`src/rtl/mu0_control.sv`:
```
// MU0 control sequencer: fetch/execute FSM with memory wait states and opcode decode.
// Optional instruction counter output enabled by defining MU0_INSTR_COUNT_EN.
module mu0_control (
  input  logic       clk,
  input  logic       reset_n,
  input  logic [3:0] opcode,
  input  logic       acc_n,
  input  logic       acc_z,
  input  logic       mem_ready,
  output logic       addr_sel,
  output logic       x_sel,
  output logic       y_sel,
  output logic [1:0] alu_fs,
  output logic       acc_en,
  output logic       pc_en,
  output logic       ir_en,
  output logic       mem_rd,
  output logic       mem_wr,
  output logic       halted
`ifdef MU0_INSTR_COUNT_EN
  ,
  output logic [15:0] instr_count
`endif
);

  typedef enum logic [1:0] {
    S_FETCH = 2'd0,
    S_EXEC  = 2'd1,
    S_HALT  = 2'd2
  } state_t;

  state_t r_state;
  state_t w_next;

  always_ff @(posedge clk or negedge reset_n) begin
    if (!reset_n) r_state <= S_FETCH;
    else          r_state <= w_next;
  end

  always_comb begin
    w_next   = r_state;
    addr_sel = 1'b0;
    x_sel    = 1'b0;
    y_sel    = 1'b0;
    alu_fs   = 2'b00;
    acc_en   = 1'b0;
    pc_en    = 1'b0;
    ir_en    = 1'b0;
    mem_rd   = 1'b0;
    mem_wr   = 1'b0;
    halted   = 1'b0;
    unique case (r_state)
      S_FETCH: begin
        mem_rd = 1'b1;
        if (mem_ready) begin
          ir_en  = 1'b1;
          pc_en  = 1'b1;
          x_sel  = 1'b1;
          alu_fs = 2'b10;
          w_next = S_EXEC;
        end
      end
      S_EXEC: begin
        case (opcode)
          4'h0, 4'h2, 4'h3: begin
            addr_sel = 1'b1;
            mem_rd   = 1'b1;
            alu_fs   = (opcode == 4'h0) ? 2'b00 :
                       (opcode == 4'h2) ? 2'b01 : 2'b11;
            acc_en   = mem_ready;
            if (mem_ready) w_next = S_FETCH;
          end
          4'h1: begin
            addr_sel = 1'b1;
            mem_wr   = 1'b1;
            if (mem_ready) w_next = S_FETCH;
          end
          4'h4, 4'h5, 4'h6: begin
            y_sel  = 1'b1;
            pc_en  = (opcode == 4'h4) ? 1'b1 :
                     (opcode == 4'h5) ? !acc_n : !acc_z;
            w_next = S_FETCH;
          end
          4'h7:    w_next = S_HALT;
          default: w_next = S_FETCH;
        endcase
      end
      S_HALT: halted = 1'b1;
      default: w_next = S_FETCH;
    endcase
    // Reset forces every output low without waiting for the state register.
    if (!reset_n) begin
      addr_sel = 1'b0;
      x_sel    = 1'b0;
      y_sel    = 1'b0;
      alu_fs   = 2'b00;
      acc_en   = 1'b0;
      pc_en    = 1'b0;
      ir_en    = 1'b0;
      mem_rd   = 1'b0;
      mem_wr   = 1'b0;
      halted   = 1'b0;
    end
  end

`ifdef MU0_INSTR_COUNT_EN
  logic r_count;
  logic [15:0] r_instr_count;
  logic w_leave_exec;

  assign w_leave_exec = (r_state == S_EXEC) && (w_next != S_EXEC);

  always_ff @(posedge clk or negedge reset_n) begin
    if (!reset_n)          r_instr_count <= '0;
    else if (w_leave_exec) r_instr_count <= r_instr_count + 16'd1;
  end

  assign r_count     = 1'b0;
  assign instr_count = r_instr_count;
`endif

endmodule

```
`config.mk`:
```
export PLATFORM = asap7
export DESIGN_NAME = mu0_control
export DESIGN_NICKNAME = d
export VERILOG_FILES = /design/src/rtl/mu0_control.sv
export SDC_FILE = /design/constraint.sdc
export NUM_CORES = 1
export LEC_CHECK = 0
export ABC_AREA = 1
export BUFFER_PORTS_ARGS = -buffer_cell BUFx2_ASAP7_75t_R
export CAP_MARGIN = 20
export CORE_AREA = 1 1 5.1 5.3
export CORNER = TC
export DETAILED_ROUTE_END_ITERATION = 16
export DIE_AREA = 0 0 6.1 6.3
export SLEW_MARGIN = 20
export SYNTH_ARGS = -nofsm -noshare
export SYNTH_HDL_FRONTEND = slang
export SYNTH_SLANG_ARGS = --single-unit
```
`constraint.sdc`:
```
# times in ps, capacitances in fF
create_clock -name clk -period 260 [get_ports clk]
set_input_delay 0 -clock clk [delete_from_list [all_inputs] [get_ports clk]]
set_output_delay 0 -clock clk [all_outputs]
set_load 5 [all_outputs]
```
# Word-level counts from Yosys, hierarchy flattened
# Cells that the tools add are included.
# word_totals
input_bits	9
regBits	2
output_inout_bits	11
word_cells	56
# op_classes
mux	35
bitwise_logic	1
eq_ne	11
reduce_logical	8
# op_table
operator	count
1-bit 2-to-1 mux	23
4-bit by 3-bit == test with 1-bit output, second input constant	4
2-bit 2-to-1 mux	7
4-bit by 2-bit == test with 1-bit output, second input constant	2
2-bit one-hot mux with 2 select lines	2
2-bit one-hot mux with 3 select lines	1
3-bit OR reduction	2
4-bit by 1-bit == test with 1-bit output, second input constant	1
4-bit logical NOT	1
1-bit one-hot mux with 2 select lines	2
4-bit OR reduction	1
3-bit != test, second input constant	1
3-bit AND reduction	1
2-bit by 1-bit == test with 1-bit output, second input constant	1
2-bit == test, second input constant	1
1-bit logical NOT	2
2-bit logical NOT	1
2-bit != test, second input constant	1
1-bit inverter	1

# Depth between registers and ports, before layout
# Gate-level depths: netlist of run 1.
# logic_depth
ltp_word	6
ltp_mapped	5
mapped_depth_nobuf	5

# Least setup slack after synthesis of run 1
# OpenSTA, ideal clock, no wires.
# synth_timing
path_type	flip-flop to output port
startpoint	register r_state[0]
endpoint	output port x_sel
slack_ps	65.9
stages_incl_launch_ff	5
n_path_buf	1
arrival_time_ps	194.1
t_required_ps	260.0
path_cell_list	DFFASRHQNx1 -> AND3x1 -> NAND2x1 -> INVx1 -> BUFx2
# synth_between
elab_chain_cells	3
# synth_lines
element	line_no	text
from (decl)	32	state_t r_state;
from (signal assigned)	37	else r_state <= w_next;
2-bit logical NOT	--	
1-bit 2-to-1 mux (2 in a row)	--	
to (decl)	11	output logic x_sel,
# Every way passes these cells.

# Worst setup path after layout of run 1
# layout_timing
startpoint	register r_state[0]
endpoint	output port acc_en
# layout_between
elab_chain_cells	3
# layout_lines
element	line_no	text
2-bit by 1-bit == test with 1-bit output	52	unique case (r_state)
1-bit 2-to-1 mux	52	
1-bit 2-to-1 mux	92	if (!reset_n) begin
to (decl)	14	output logic acc_en,
# Every way passes these cells.

==> summary.txt, run 1 <==
Drt
  – DRC viols: 0
  – Initial drt markers: 0
  – M2 wire length: 28 µm
  – Drt pass-1 iters: 1
  – Vias/cell: 4.47
  – Vias post-DR: 429
  – M4 routed WL: 17 µm
  – Routed len/inst: 0.969 µm
  – Routed M3 length: 37 µm
  – Final wirelength: 93 µm
  – Antenna viol nets, final: 0

Worst setup path
  – CP max stage cell: DFFASRHQNx1
  – Max stage delay on crit path: 74 ps
  – CP Data Required Time: 260 ps
  – Max FO, Critical Path: 6
  – CP delay by family, top: flip-flops
  – Crit path to: acc_en
  – Cells along the critical path: INVx1, AND3x4, AND4x2, BUFx2
  – CP Launch Point: r_state[0]
  – Worst path arrival time: 220 ps
  – CP Launch Type: flop
  – Reg2Reg Depth: 4
  – R2R Setup Slk: 87 ps
  – Critical path class: flop to primary output
  – FF-to-FF Start: r_state[1]
  – WP buf/inv: 2
  – Reg2reg end: r_state[1]
  – Nature of the critical path endpoint: primary output
  – Critical path depth: 4

Finish
  – Finished Cell Area: 6.91 µm²
  – Top Registers: r_state x2
  – ANT cells: 0
  – Proportion of layout cells with a drive suffix above 1: 50.0%
  – Nets: 77
  – Final core utilization: 42.1%
  – Layout area overhead: 60.1%
  – Largest Register: r_state
  – Max reg flops: 2

Placed design
  – IO Port Bufs: 19
  – Gpl congestion: 0.457
  – Dpl hpwl: 83.7 µm
  – Placement Cell Area: 6.55 µm²
  – Setup WS pre-CTS: 74.9 ps

Synthesis
  – Avg Synthesized Cell Area: 0.103 µm²
  – Ys async rst share: 100%
  – Yosys cell types: 19
  – Synth top area share: 17.6%
  – Synthesis-stage register bit count: 2
  – Most frequent cells after synthesis: INVx1 (10), AND3x1 (5), NAND2x1 (3), OAI21x1 (3)
  – Warnings from Yosys: 1
  – Yosys top cell by area: DFFASRHQNx1
  – Synth Cell Area: 4.32 µm²
  – Sequential area share after synthesis: 17.6%
  – Ys flop type: DFFASRHQNx1
  – Synth area leaders: DFFASRHQNx1 (18%), AND3x1 (10%), INVx1 (10%)
  – Post-Synthesis Cells: 42
  – Top-count cell post-synth: INVx1

CTS
  – Register clock-pin slew on the reported worst setup and hold paths: 7 ps
  – Clock root cell: BUFx2
  – Htree depth: 1
  – # resized after CTS: 0
  – CTS tree: done
  – CTS Buffer Depth: 2
  – Skew-Pair Late Insertion Delay: 33 ps
  – TritonCTS buffer count: 3
  – TritonCTS Sinks: 2

Power and ir drop
  – Pwr/cell area: 7100 mW/mm²
  – Clock power frac: 33.2%
  – Sequential share of power: 18.2%
  – NetSw: 20.7 µW
  – Comb power frac: 48.6%
  – VDD IR-drop max: 3060 µV
  – Static Leakage: 0.00524 µW
  – Pint: 28.4 µW
  – Sw Ratio: 42.1%
  – Pwr Total: 49.0 µW

Die
  – Core area: 16.4 µm²
  – Die X-Extent: 6.10 µm
  – Die area: 38.4 µm²
  – Die height: 6.30 µm
  – Initial Util: 26.3%
  – Row count: 15
  – IO Pins: 20

GRT
  – First-pass GRT wire length: 161 µm
  – Total GRT Usage: 3.42%
  – Vias in the first global route: 428
  – Largest net degree at the start of global routing: 7
  – Total gr overflow: 0

Job
  – MaxCap Viol Count: 0

Timing
  – Final setup viols: 0
  – Fin crit share: 84.5%
  – Worst slew pin tran: 52.1 ps
  – Max Slew Vio Count: 0
  – Worst slew margin: 83.7%
  – Final count of hold timing violations: 0
  – Unrepaired setup endpoints after global routing: false
  – Setup Skew: 1.19 ps
  – PnR worst setup slack: 40.3 ps
  – Max Freq: 4.55 GHz
  – Setup TNS Final: 0 ps
  – Tmin final: 220 ps

Hold path
  – Hold Crit Class: input port to asynchronous set/reset pin

Outcome
  – Status: finished, final reports clean
logic make-up after synthesis:
family	count (synthesis)	share of synthesized area (%)
AND/OR/NAND/NOR	18	46.3
buffers and inverters	13	15.2
AO/OA/AOI/OAI	8	19.9
flip-flops	2	17.6
other	1	1.01
placed cells by master (no fill, tap or decap):
cell type and n:
AND2x2 1, TIEHIx1 2, NAND2x1 3, INVx2 1, AOI21x1 2, NAND3x1 2
OAI21x1 3, DFFASRHQNx1 2, AND3x2 1, AO21x2 1, BUFx2 24, NOR2x2 2
AND4x2 1, INVx4 1, INVx1 10, AO21x1 2, AND3x1 5, NOR2x1 2
AND3x4 1
timing repair:
action,4_1_cts,5_1_grt
hold buffers,2,0
setup buffers,0,0
endpoints found under the hold margin,2,0
stage by stage:
| stage | hold slack [ps] | std cells |
|---|---|---|
| floorplan | -21.2 | 43 |
| global placement | -2.12 | 91 |
| detailed placement | -2.13 | 91 |
| CTS | 0.236 | 96 |
| global route | 0.853 | 96 |
| finish | 1.26 | 96 |
cell type report:
| class | instances | area, µm² |
|---|---|---|
| clock buffers | 3 | 0.219 |
| fillers | 111 | 9.49 |
| inverters | 12 | 0.583 |
| multi-input cells | 26 | 2.86 |
| flip-flops and latches | 2 | 0.758 |
| well taps | 30 | 0.875 |
| tie cells | 2 | 0.0875 |
| repair buffers | 21 | 1.53 |
worst min path at each step:
stage          depth (start not counted)     from    endpoint  slack, ps
2_1_floorplan                          0  reset_n  r_state[0]        -21
3_3_place_gp                           1  reset_n  r_state[1]         -2
3_5_place_dp                           1  reset_n  r_state[1]         -2
4_1_cts                                3  reset_n  r_state[1]        0.2
5_1_grt                                3  reset_n  r_state[1]        0.9
6_report                               3  reset_n  r_state[1]          1
metal layers:
| metal | share of wire [%] | up-vias | GRT usage [%] |
|---|---|---|---|
| M7 | 0 | - | 0 |
| M6 | 0 | 0 | 0 |
| M5 | 11 | 0 | 2.50 |
| M4 | 18 | 11 | 3.67 |
| M3 | 40 | 35 | 5.45 |
| M2 | 30 | 206 | 5.71 |
| M1 | - | 177 | - |
power groups by stage:
stage          logic (µW)  clock network (µW)  registers [µW]
2_1_floorplan        16.2                   0            8.86
3_3_place_gp         23.5                   0            8.97
3_5_place_dp         23.5                   0            9.01
4_1_cts              24.1                16.4            8.93
5_1_grt              25.0                17.4            9.06
6_report             23.8                16.3            8.93
worst register-to-register path, delay by kind of cell, from the launching register on:
| kind | cells | stage delay [ps] |
|---|---|---|
| and+or+nand+nor | 2 | 49 |
| AOI/OAI and AO/OA | 1 | 17 |
| buffers and inverters | 1 | 23 |
| DFF | 1 | 67 |
No activity file was read; power rests on OpenSTA's default activity.
==> run 2: changes to the inputs <==
Clock period 260 ps to 220 ps, I/O delays scaled along.
==> summary.txt, run 2 (same netlist as run 1, synthesis figures left out) <==
Die
  – Die height: 6.30 µm (unchanged)
  – Initial Util: 26.3% (unchanged)
  – IO Pins: 20 (unchanged)
  – Row count: 15 (unchanged)
  – Core area: 16.4 µm² (unchanged)
  – Die X-Extent: 6.10 µm (unchanged)
  – Die area: 38.4 µm² (unchanged)

CTS
  – Register clock-pin slew on the reported worst setup and hold paths: 8 ps (about the same)
  – Clock root cell: BUFx2
  – # resized after CTS: 0 (unchanged)
  – Htree depth: 1 (unchanged)
  – CTS tree: done
  – TritonCTS buffer count: 3 (unchanged)
  – Skew-Pair Late Insertion Delay: 33 ps (about the same)
  – CTS Buffer Depth: 2 (unchanged)
  – TritonCTS Sinks: 2 (unchanged)

Power and ir drop
  – Pwr/cell area: 8500 mW/mm² (+20%)
  – Pint: 34.4 µW (+21%)
  – Clock power frac: 32.9% (-0.3 points)
  – Sequential share of power: 16.8% (-1.4 points)
  – VDD IR-drop max: 2400 µV (-22%)
  – Static Leakage: 0.00535 µW (+2.2%)
  – Comb power frac: 50.3% (+1.7 points)
  – NetSw: 25.1 µW (+21%)
  – Sw Ratio: 42.1% (about the same)

Finish
  – Layout area overhead: 62.2%
  – Top Registers: r_state x2
  – Final core utilization: 42.7% (+0.53 points)
  – Non-filler cells in the finished layout: 97 (+1.0%)
  – ANT cells: 0 (unchanged)
  – Most common cell after layout, fill and taps aside: BUFx2
  – Largest Register: r_state
  – Nets: 78 (+1.3%)
  – # fillers: 101 (-9.0%)
  – Max reg flops: 2 (unchanged)
  – Proportion of layout cells with a drive suffix above 1: 50.7% (+0.75 points)
  – Most frequent cells in the layout: BUFx2 (24), INVx1 (10), AND3x1 (5)

Timing
  – Max Slew Vio Count: 0 (unchanged)
  – Final setup viols: 0 (unchanged)
  – Final count of hold timing violations: 0 (unchanged)
  – Fin crit share: 93.1%
  – Worst slew margin: 86.1% (+2.4 points)
  – Setup TNS Final: 0 ps (unchanged)
  – Max Freq: 4.88 GHz
  – Worst hold slack: 0.912 ps (-0.346 ps)
  – Setup Skew: 1.50 ps (+0.302 ps)
  – Tmin final: 205 ps
  – Worst slew pin tran: 44.4 ps (-7.70 ps)
  – PnR worst setup slack: 15.2 ps (-25.1 ps)
  – Unrepaired setup endpoints after global routing: false

Placed design
  – Dpl hpwl: 82.1 µm (-1.9%)
  – Gpl congestion: 0.457 (unchanged)
  – Setup WS pre-CTS: 35.1 ps (-39.8 ps)
  – IO Port Bufs: 19 (unchanged)
  – Placed Cells incl. Taps: 91 (unchanged)

GRT
  – M2 Usage GRT: 6.64% (+0.93 points)
  – M3 Track Usage GR: 5.78% (+0.33 points)
  – First-pass GRT wire length: 172 µm (+6.8%)
  – Total GRT Usage: 3.63% (+0.21 points)
  – Largest net degree at the start of global routing: 7 (unchanged)
  – Gr busiest metal: M2
  – Vias in the first global route: 440 (+2.8%)
  – M4 usage: 3.44% (-0.23 points)
  – Total gr overflow: 0 (unchanged)

Outcome
  – Status: finished, final reports clean

Drt
  – Routed M3 length: 43 µm (+16%)
  – Antenna viol nets, final: 0 (unchanged)
  – Vias post-DR: 425 (-0.93%)
  – Initial drt markers: 6 (+6)
  – Routed len/inst: 1.04 µm (+7.5%)
  – M2 wire length: 35 µm (+25%)
  – DRC viols: 0 (unchanged)
  – Vias/cell: 4.38 (-2.0%)
  – Final wirelength: 101 µm (+8.6%)
  – M4 routed WL: 13 µm (-24%)
  – Drt pass-1 iters: 2 (+1)

Hold path
  – Hold Crit Class: input port to asynchronous set/reset pin

Worst setup path
  – Max FO, Critical Path: 4 (-2)
  – Critical path class: flop to primary output
  – Nature of the critical path endpoint: primary output
  – Worst path arrival time: 205 ps (-15 ps)
  – CP Data Required Time: 220 ps (-40 ps)
  – FF-to-FF Start: r_state[1]
  – CP Launch Point: r_state[0]
  – CP Launch Type: flop

Job
  – MaxCap Viol Count: 0 (unchanged)
run 2: changes by cell type in the layout (fill, tap and decap cells not counted):
cell	delta
BUFx3	+1
run 2: critical path, stage by stage (launching register included):
cell	delay (ps)
DFFASRHQNx1	63
INVx1	16
AND3x4	31
AND4x2	33
BUFx2	28
run 2: final cells by class:
class                   count  area, µm²  share of cell area [%]
clock buffers               3      0.219                    3.13
inverters                  12      0.583                    8.33
multi-input cells          26       2.86                    40.8
flip-flops and latches      2      0.758                    10.8
well taps                  30      0.875                    12.5
tie cells                   2     0.0875                    1.25
repair buffers             22       1.62                    23.1
run 2: timing repair:
action	CTS	global route
setup buffers	1	0
hold endpoints to repair	2	0
hold buffers	2	0
setup endpoints to repair	1	0
run 2: final timing paths:
kind,end,slack (ps),depth (start not counted)
max in group asynchronous,r_state[0],201,3
worst max-delay path,acc_en,15,4
worst max register to register,r_state[1],45,4
worst min-delay path,r_state[1],0.9,3
min in group clk,r_state[0],12,3
worst min register to register,r_state[0],91,2
run 2: power groups by stage:
stage | combinational [µW] | sequential (µW) | clock, µW
final | 29.9 | 9.98 | 19.5
after global routing | 31.4 | 10.1 | 20.8
after CTS | 30.1 | 9.97 | 19.5
after detailed placement | 27.8 | 10.7 | 0
after global placement | 27.8 | 10.6 | 0
after floorplan | 19.2 | 10.5 | 0
run 2: per-stage QoR:
step	area, µm²	power, µW
after detailed placement	6.55	38.4
after floorplan	4.36	29.6
final	7.00	59.5
after CTS	7.00	59.6
after global placement	6.55	38.4
after global routing	7.00	62.2
run 2: routing by layer:
layer  up-vias  part of all wire [%]
M4          11                    13
M1         179                     -
M3          25                    43
M6           0                     0
M2         210                    35
M7           -                     0
M5           0                   9.9
==> run 3: changes to the inputs <==
Settings changed: ABC_AREA 1 to not set.
==> summary.txt, run 3 <==
Outcome
  – Status: finished, final reports clean

Timing
  – Final setup viols: 0 (unchanged)
  – Max Slew Vio Count: 0 (unchanged)
  – Worst slew pin tran: 51.2 ps (+6.86 ps)
  – Setup Skew: 0.777 ps (-0.719 ps)
  – Max Freq: 4.71 GHz (-3.5%)
  – PnR worst setup slack: 7.80 ps (-7.37 ps)
  – Final count of hold timing violations: 0 (unchanged)
  – Tmin final: 212 ps (+7.37 ps)
  – Worst slew margin: 84.0% (-2.1 points)
  – Unrepaired setup endpoints after global routing: false
  – Setup TNS Final: 0 ps (unchanged)
  – Fin crit share: 96.5% (+3.4 points)

Synthesis
  – Ys flop type: DFFASRHQNx1
  – Yosys cell types: 18 (-1)
  – Avg Synthesized Cell Area: 0.110 µm² (+7.3%)
  – Sequential area share after synthesis: 21.5% (+3.9 points)
  – Warnings from Yosys: 1 (unchanged)
  – Top-count cell post-synth: INVx1
  – Most frequent cells after synthesis: INVx1 (5), AND3x1 (4), AND2x2 (3)
  – Post-Synthesis Cells: 32 (-24%)
  – Synth top area share: 21.5% (+3.9 points)
  – Synth area leaders: DFFASRHQNx1 (21%), AND3x1 (9.9%), AO33x2 (8.3%)
  – Yosys top cell by area: DFFASRHQNx1
  – Synth Cell Area: 3.53 µm² (-18%)
  – Ys async rst share: 100% (unchanged)
  – Synthesis-stage register bit count: 2 (unchanged)

Die
  – Row count: 15 (unchanged)
  – Core area: 16.4 µm² (unchanged)
  – Initial Util: 21.5% (-4.8 points)
  – Die X-Extent: 6.10 µm (unchanged)
  – Die area: 38.4 µm² (unchanged)
  – IO Pins: 20 (unchanged)
  – Die height: 6.30 µm (unchanged)

Worst setup path
  – Critical path class: flop to primary output
  – Reg2Reg Depth: 5 (+1)
  – Nature of the critical path endpoint: primary output
  – CP Launch Point: r_state[0]
  – Max FO, Critical Path: 4 (unchanged)
  – CP Data Required Time: 220 ps (about the same)
  – Worst path arrival time: 212 ps (+7 ps)
  – Reg2reg end: r_state[0]
  – CP Launch Type: flop
  – Crit path to: mem_wr
  – FF-to-FF Start: r_state[0]
  – R2R Setup Slk: 22 ps (-23 ps)

Drt
  – Top sig layer: M5
  – M4 routed WL: 16 µm (+23%)
  – Drt pass-1 iters: 2 (unchanged)
  – Vias/cell: 4.82 (+10%)
  – M2 wire length: 35 µm (unchanged)
  – DRC viols: 0 (unchanged)
  – Initial drt markers: 4 (-2)
  – Vias post-DR: 424 (-0.24%)
  – Antenna viol nets, final: 0 (unchanged)
  – Routed len/inst: 1.18 µm (+14%)
  – Routed M3 length: 41 µm (-4.7%)
  – Final wirelength: 104 µm (+3.0%)

Power and ir drop
  – VDD IR-drop max: 1260 µV (-48%)
  – Static Leakage: 0.00515 µW (-3.8%)
  – Pwr/cell area: 9110 mW/mm² (+7.2%)
  – Pwr Total: 57.0 µW (-4.2%)

Finish
  – Nets: 69 (-12%)
  – Layout area overhead: 77.3%
  – # fillers: 109 (+7.9%)
  – Register area: 0.758 µm² (unchanged)
  – Multi-input gate area: 2.23 µm² (-22%)
  – Proportion of layout cells with a drive suffix above 1: 69.0% (+18 points)
  – Top Registers: r_state x2
  – ANT cells: 0 (unchanged)
  – Largest Register: r_state
  – Final core utilization: 38.1% (-4.5 points)
  – Max reg flops: 2 (unchanged)
  – Most frequent cells in the layout: BUFx2 (23), INVx1 (5), AND3x1 (4), BUFx3 (4), AND2x2 (3)
  – Finished Cell Area: 6.25 µm² (-11%)
  – Most common cell after layout, fill and taps aside: BUFx2

Placed design
  – Dpl hpwl: 84.5 µm (+2.9%)
  – Placement Cell Area: 5.70 µm² (-13%)
  – Gpl congestion: 0.474 (+3.6%)
  – IO Port Bufs: 19 (unchanged)
  – Setup WS pre-CTS: 30.6 ps (-4.49 ps)

CTS
  – TritonCTS buffer count: 3 (unchanged)
  – TritonCTS Sinks: 2 (unchanged)
  – Htree depth: 1 (unchanged)
  – Skew-Pair Late Insertion Delay: 32 ps (about the same)
  – CTS tree: done
  – CTS Buffer Depth: 2 (unchanged)
  – Clock root cell: BUFx2
  – Register clock-pin slew on the reported worst setup and hold paths: 7 ps (about the same)

GRT
  – Largest net degree at the start of global routing: 9 (+2)
  – Total GRT Usage: 3.44% (-0.19 points)
  – First-pass GRT wire length: 163 µm (-5.2%)
  – Vias in the first global route: 426 (-3.2%)
  – Total gr overflow: 0 (unchanged)

Job
  – MaxCap Viol Count: 0 (unchanged)

Hold path
  – Hold Crit Class: input port to flop
## run 3: cell type report
type	instances	share of cell area (%)
tie cells	2	1.40
inverters	6	4.43
flip-flops and latches	2	12.1
well taps	30	14.0
multi-input cells	21	35.7
repair buffers	24	28.9
clock buffers	3	3.50
## run 3: per-stage QoR
stage               hold WS, ps  std cells
floorplan                 -21.2         33
global placement          -1.81         81
detailed placement        -1.67         81
CTS                        1.19         87
global route               1.30         88
finish                     1.71         88
## run 3: kinds of logic after synthesis
group	count (synthesis)	share of synthesized area, %
AND/OR/NAND/NOR	12	33.5
AO/OA/AOI/OAI	9	29.8
buffers and inverters	8	14.0
flip-flops	2	21.5
other	1	1.24
## run 3: where the power goes
group	switching, µW	internal, µW	total [µW]
sequential	1.32	8.92	10.2
combinational	14.9	12.9	27.8
clock	5.39	13.6	19.0
## run 3: worst min-delay path by stage
| stage | cells past startpoint | slack [ps] | from | endpoint |
|---|---|---|---|---|
| 2_1_floorplan | 0 | -21 | reset_n | r_state[0] |
| 3_3_place_gp | 1 | -2 | reset_n | r_state[0] |
| 3_5_place_dp | 1 | -2 | reset_n | r_state[0] |
| 4_1_cts | 2 | 1 | opcode[0] | r_state[1] |
| 5_1_grt | 2 | 1 | opcode[0] | r_state[1] |
| 6_report | 2 | 2 | opcode[0] | r_state[1] |
## run 3: metal layers
| layer | global-route usage [%] | vias up |
|---|---|---|
| M1 | - | 167 |
| M2 | 7.05 | 208 |
| M3 | 5.21 | 38 |
| M4 | 1.72 | 11 |
| M5 | 3.37 | 0 |
| M6 | 0 | 0 |
| M7 | 0 | - |
## run 3: worst max-delay path: stages (launching register included)
cell         delay, ps
DFFASRHQNx1         66
INVx2               17
AND4x1              38
AND3x2              30
BUFx2               27
## run 3: what timing repair did
item                       4_1_cts  5_1_grt
hold endpoints to repair         2        0
gates resized for setup          0        1
setup buffers                    1        1
setup endpoints to repair        2        1
hold buffers                     2        0
